## config.mk

```make
export PLATFORM = ihp-sg13g2
export DESIGN_NAME = multi_rate_divider
export DESIGN_NICKNAME = d
export VERILOG_FILES = /design/src/rtl/multi_rate_divider.sv
export SDC_FILE = /design/constraint.sdc
export NUM_CORES = 1
export LEC_CHECK = 0
export ABC_AREA = 0
export BUFFER_PORTS_ARGS = -buffer_cell sg13g2_buf_2
export CORE_ASPECT_RATIO = 0.6
export CORE_UTILIZATION = 33
export DETAILED_ROUTE_END_ITERATION = 8
export GPL_ROUTABILITY_DRIVEN = 0
export PLACE_DENSITY = 0.5
export RECOVER_POWER = 25
export SYNTH_ARGS = -nofsm -noshare
export SYNTH_HDL_FRONTEND = slang
export SYNTH_SLANG_ARGS = --single-unit
```

## constraint.sdc

```tcl
create_clock -name ClockIn -period 2.1 [get_ports ClockIn]
set_input_delay 0.315 -clock ClockIn [delete_from_list [all_inputs] [get_ports ClockIn]]
set_output_delay 0.315 -clock ClockIn [all_outputs]
set_load 0.05 [all_outputs]
```

## src/rtl/multi_rate_divider.sv

```systemverilog
// Multi-channel programmable rate divider: periodic, one-shot and square-wave ticks per channel.
// Latency: write visible as Active next cycle; first Tick E cycles after the write edge.
// Backpressure: none; write port always ready, one write per cycle.
module multi_rate_divider #(
   parameter int CHANNELS  = 4,
   parameter int DIV_WIDTH = 16,
   localparam int CHW      = (CHANNELS > 1) ? $clog2(CHANNELS) : 1
) (
   input  logic                 ClockIn,
   input  logic                 ResetN,
   input  logic                 WrEn,
   input  logic [CHW-1:0]       WrChan,
   input  logic [DIV_WIDTH-1:0] WrDivisor,
   input  logic [1:0]           WrMode,
   input  logic                 SyncRestart,
   output logic [CHANNELS-1:0]  Tick,
   output logic [CHANNELS-1:0]  Wave,
   output logic [CHANNELS-1:0]  Active
);

   typedef enum logic [1:0] {
      MODE_OFF      = 2'b00,
      MODE_PERIODIC = 2'b01,
      MODE_ONESHOT  = 2'b10,
      MODE_SQUARE   = 2'b11
   } mode_t;

   logic [DIV_WIDTH-1:0] divisor_q [CHANNELS];
   logic [DIV_WIDTH-1:0] divisor_d [CHANNELS];
   logic [DIV_WIDTH-1:0] count_q   [CHANNELS];
   logic [DIV_WIDTH-1:0] count_d   [CHANNELS];
   mode_t                mode_q    [CHANNELS];
   mode_t                mode_d    [CHANNELS];
   logic [CHANNELS-1:0]  wave_q;
   logic [CHANNELS-1:0]  wave_d;
   logic [DIV_WIDTH-1:0] wr_reload;

   // Reload value E-1 where E = max(D,1): a zero divisor behaves as divide-by-one.
   function automatic logic [DIV_WIDTH-1:0] reload_of(input logic [DIV_WIDTH-1:0] d);
      return (d == '0) ? '0 : d - DIV_WIDTH'(1);
   endfunction

   assign wr_reload = reload_of(WrDivisor);

   // Next-state per channel: a write wins over restart and expiry; restart wins over counting.
   always_comb begin
      for (int i = 0; i < CHANNELS; i++) begin
         divisor_d[i] = divisor_q[i];
         count_d[i]   = count_q[i];
         mode_d[i]    = mode_q[i];
         wave_d[i]    = wave_q[i];
         // Out-of-range WrChan values match no channel, so such writes are dropped.
         if (WrEn && (WrChan == CHW'(i))) begin
            divisor_d[i] = WrDivisor;
            mode_d[i]    = mode_t'(WrMode);
            count_d[i]   = wr_reload;
            wave_d[i]    = 1'b0;
         end else if (mode_q[i] != MODE_OFF) begin
            if (SyncRestart) begin
               count_d[i] = reload_of(divisor_q[i]);
               wave_d[i]  = 1'b0;
            end else if (count_q[i] == '0) begin
               case (mode_q[i])
                  MODE_PERIODIC: count_d[i] = reload_of(divisor_q[i]);
                  MODE_SQUARE: begin
                     count_d[i] = reload_of(divisor_q[i]);
                     wave_d[i]  = ~wave_q[i];
                  end
                  MODE_ONESHOT: mode_d[i] = MODE_OFF;
                  default:      mode_d[i] = MODE_OFF;
               endcase
            end else begin
               count_d[i] = count_q[i] - DIV_WIDTH'(1);
            end
         end
      end
   end

   // Channel state registers, cleared asynchronously so all outputs drop at once.
   always_ff @(posedge ClockIn or negedge ResetN) begin
      if (!ResetN) begin
         for (int i = 0; i < CHANNELS; i++) begin
            divisor_q[i] <= '0;
            count_q[i]   <= '0;
            mode_q[i]    <= MODE_OFF;
         end
         wave_q <= '0;
      end else begin
         for (int i = 0; i < CHANNELS; i++) begin
            divisor_q[i] <= divisor_d[i];
            count_q[i]   <= count_d[i];
            mode_q[i]    <= mode_d[i];
         end
         wave_q <= wave_d;
      end
   end

   // Outputs decode registered state only; no input reaches an output combinationally.
   always_comb begin
      Tick   = '0;
      Wave   = '0;
      Active = '0;
      for (int i = 0; i < CHANNELS; i++) begin
         Active[i] = (mode_q[i] != MODE_OFF);
         Tick[i]   = (mode_q[i] != MODE_OFF) && (count_q[i] == '0);
         Wave[i]   = (mode_q[i] == MODE_SQUARE) && wave_q[i];
      end
   end

endmodule

```

* After elaboration in Yosys (flattened, before gate mapping) *
Cells that the tools add are included.

cells by class
  $add $sub $neg = 9
  equality and inequality tests = 23
  multiplexer cells = 65
  bitwise operators = 4
  reduce and logical (&&, ||, !) cells = 58

operator list
  kind                                                                    number
  16-bit two-way mux                                                      25
  16-bit zero test                                                        9
  16-bit by 1-bit subtractor with 16-bit output (second input constant)   9
  2-bit two-way mux                                                       20
  2-bit nonzero test                                                      12
  3-bit nonzero test                                                      8
  1-bit two-way mux                                                       20
  2-bit by 1-bit != test with 1-bit output (second input constant)        8
  4-bit != test (second input constant)                                   4
  4-bit AND reduction                                                     4
  2-bit equality test (second input constant)                             6
  1-bit logical AND                                                       12
  3-bit AND reduction                                                     4
  2-bit by 1-bit equality test with 1-bit output (second input constant)  5
  2-bit AND reduction                                                     4
  2-bit OR reduction                                                      4
  1-bit inverter                                                          4
  2-bit zero test                                                         1

storage, ports and cells
  register bits after elaboration = 140
  bits of input ports = 24
  output and inout port bits = 12

* Depth between registers and ports, before layout *
  depth after elaboration = 7
  mapped depth = 11
  depth with buffers taken out = 6

* Worst setup path after synthesis *
Ideal clock, no wire load.

  kind = register to output
  from = register count_q[17] (netlist name)
  to = output Tick[2]
  arrival = 1.213 ns
  data required time = 1.785 ns
  slack = 0.572 ns
  stages on the path, launching flop included = 7
  buffers on the path = 2
  path through = dfrbpq_1 buf_2 nor4_2 and4_1 buf_1 nand2_1 nor2_1

between the ends
  longest elaborated chain between the ends = 2

RTL lines
  item                               RTL line  source
  from (decl)                        30        logic [DIV_WIDTH-1:0] count_q [CHANNELS];
  from (signal, indexed assignment)  91        count_q[i] <= count_d[i];
  16-bit zero test                   105       Tick[i] = (mode_q[i] != MODE_OFF) && (count_q[i] == '0);
  1-bit logical AND                  105
  to (decl)                          16        output logic [CHANNELS-1:0] Tick,

No other way between the ends.

* Worst setup path after layout *
  from = register count_q[16] (netlist name)
  to = output Tick[2]

The elaborated chain is that of the path after synthesis.

==> results.cfg <==
[status]
status = complete, but fails checks
violations = fanout limit

[sta]
worstMarginPinSlew_ps = 468
relSlewSlack = 0.813
finalSetupTns_ps = 0
timing.final.crit_share = 0.948
setup_viol = 0
drv_fanout = 1
drv_slew = 0
hold_viol = 0
clock_skew_ps = 8.54
rsz0062_at_grt = no
fin_crit_ps = 1990
fmax_ghz = 0.503

[pwr]
p_total_mw = 11.5
clkPwrFrac = 0.404
switchingPower_mw = 2.80
p_seq_frac = 0.441
leakage_nw = 2100
pwr_density_cell_nw_per_um2 = 590
internal_power_mw = 8.68
switching_share = 0.244
pwr-share-comb = 0.155
irDropWorstVdd_v = 0.0121

[placed_design]
dp_hpwl_mm = 34.2
port_buffers = 35

[clock_network]
root_buffer = buf_16
cts_tree = done
cts_sinks = 140
max-clock-path-buffers = 3
clk_latency_ps = 290
cts_max_level = 5
path_clk_slew_ps = 20
cts_buffers = 49
cts_resized = 0

[routing]
wl_mm = 44.6
metal2_length_mm = 18.2
drc = 0
drt-wirelength-per-cell_um = 37.3
antenna_left = 0
dr.pass1.iters = 5
dr.first_iter.drc_count = 469
wl_metal4_um = 738
num_vias = 8466
viasPerCell = 7.07
metal3WireLength_mm = 25.0

[layout]
final_util = 0.381
num-fill-cells = 3211
diodes = 0
seqCellArea_um2 = 6860
drive_above_1_share = 0.0944
multi_input_area_um2 = 9050
final_nets = 1211
area_growth_pct = 13.7

[setup_path]
startpoint_type = flip-flop
required_ps = 1780
criticalPathCategory = reg -> out
critPathCaptureType = primary output
cp_max_fo = 7
arrival_ps = 1670

[global_route]
gr-usage-all-layers = 0.0839
grt_overflow = 0
grt_pass1_wl_mm = 66.0
grt_antenna_before_repair = 0
grt_pass1_vias = 9069
grt_max_degree = 17

[floorplanning]
core_area_um2 = 51100
die_w_um = 329
start_util = 0.335
taps = 0
rows = 46
chipHeight_um = 211
ios = 36
dieArea_um2 = 69600

[logic_synthesis]
synth-seq-cells = 140
synth-main-ff-cell = dfrbpq_1
syn_inst = 1111
synthesis.nets = 1135
synth_area_um2 = 17100
syn_area_per_cell_um2 = 15.4
ys_warn_count = 1
synth.yosys.seq_area_share = 0.401
yosys.cell_types.count = 36

[hold_path]
hold_path_class = in -> reg

[run]
cap_violations = 0
==> metal layers <==
layer,global-route usage,part of all wire
Metal2,0.154,0.41
Metal3,0.172,0.56
Metal4,0.00147,0.017
Metal5,0.00475,0.017
==> critical path, stage by stage, from the launching register on <==
cell      delay, ps
dfrbpq_1        240
nor4_2          320
and4_1          270
nand2_1         220
nor2_1          140
buf_2           180
==> state kept, by name, summed over array words and instances, names as in the netlist <==
signal,count
wave_q,4
count_q,64
mode_q,8
divisor_q,64
==> Yosys cell counts, types with 5 or more instances <==
| cell | instances | area share |
|---|---|---|
| dfrbpq_1 | 140 | 0.40 |
| o21ai_1 | 110 | 0.058 |
| buf_1 | 86 | 0.036 |
| mux2_1 | 79 | 0.084 |
| nor2_1 | 75 | 0.032 |
| nand2_1 | 73 | 0.031 |
| nor3_1 | 65 | 0.034 |
| a21oi_1 | 63 | 0.033 |
| a221oi_1 | 49 | 0.042 |
| xnor2_1 | 32 | 0.027 |
| nand3_1 | 30 | 0.016 |
| a22oi_1 | 29 | 0.018 |
| xor2_1 | 27 | 0.023 |
| buf_2 | 26 | 0.014 |
| nor2b_1 | 25 | 0.013 |
| nand2b_1 | 24 | 0.013 |
| nor4_1 | 24 | 0.015 |
| and2_1 | 20 | 0.011 |
| inv_1 | 19 | 0.0060 |
| or2_1 | 17 | 0.0090 |
| or4_1 | 15 | 0.013 |
| nor4_2 | 11 | 0.014 |
| and3_1 | 10 | 0.0074 |
| or3_1 | 10 | 0.0074 |
| buf_4 | 9 | 0.0076 |
| nand4_1 | 9 | 0.0057 |
| a21o_1 | 8 | 0.0059 |
| nand3b_1 | 8 | 0.0059 |
| nor2_2 | 5 | 0.0032 |
==> worst paths after layout <==
path	to	cells after the start	startpoint	slack (ps)
worst min-delay path	divisor_q[57]	3	WrDivisor[9]	220
max in group asynchronous	divisor_q[33]	4	ResetN	970
min in group asynchronous	divisor_q[60]	1	ResetN	440
worst min register to register	wave_q[0]	2	wave_q[0]	310
worst max register to register	count_q[43]	7	count_q[32]	160
worst max-delay path	Tick[2]	5	count_q[16]	110
==> power by group through the flow <==
stage                     registers (mW)  clock network, mW  logic, mW
after floorplan                     4.76                  0       1.59
after global placement              5.08                  0       1.75
final                               5.07               4.64       1.77
after CTS                           5.05               4.65       1.75
after global routing                5.13               4.79       1.95
after detailed placement            5.07                  0       1.74
==> area by class of cell <==
cell class                      instances  share of cell area
Inverter                               19             0.00531
Clock inverter                         12             0.00335
Multi-Input combinational cell        827               0.465
Clock buffer                           49               0.114
Timing Repair Buffer                  150              0.0601
Sequential cell                       140               0.352
==> metrics by stage <==
stage	hold slack (ps)	worst slack [ps]	instances	cell area [um^2]
after floorplan	288	572	1111	17100
after global placement	308	165	1136	17200
after detailed placement	310	155	1136	17200
after CTS	187	110	1197	19500
after global routing	206	1.80	1197	19500
final	216	110	1197	19500
==> what timing repair did <==
action / 4_1_cts / 5_1_grt
hold buffers: 0 / 0
setup buffers: 0 / 0
setup endpoints to repair: 0 / 1
==> cells in the final DEF (no fill, tap or decap), drive strengths merged <==
| master | count |
|---|---|
| xor2 | 27 |
| nor4 | 35 |
| and3 | 10 |
| or3 | 10 |
| inv | 31 |
| or2 | 17 |
| mux2 | 79 |
| nand2 | 75 |
| a221oi | 49 |
| a22oi | 29 |
| buf | 199 |
| dfrbpq | 140 |
| a21o | 8 |
| nand3b | 8 |
| nor3 | 66 |
| nor2b | 25 |
| o21ai | 110 |
| or4 | 15 |
| nand3 | 30 |
| nand2b | 24 |
| a21oi | 65 |
| and4 | 3 |
| and2 | 21 |
| nand4 | 9 |
| xnor2 | 32 |
| nor2 | 80 |
==> cell families after synthesis <==
| kind of cell | share of synthesized area |
|---|---|
| AO/OA/AOI/OAI | 0.159 |
| XOR/XNOR | 0.0500 |
| flip-flops | 0.401 |
| buffers and inverters | 0.0707 |
| AND/OR/NAND/NOR | 0.236 |
| multiplexers | 0.0837 |
(Power assumes the default switching activity.)
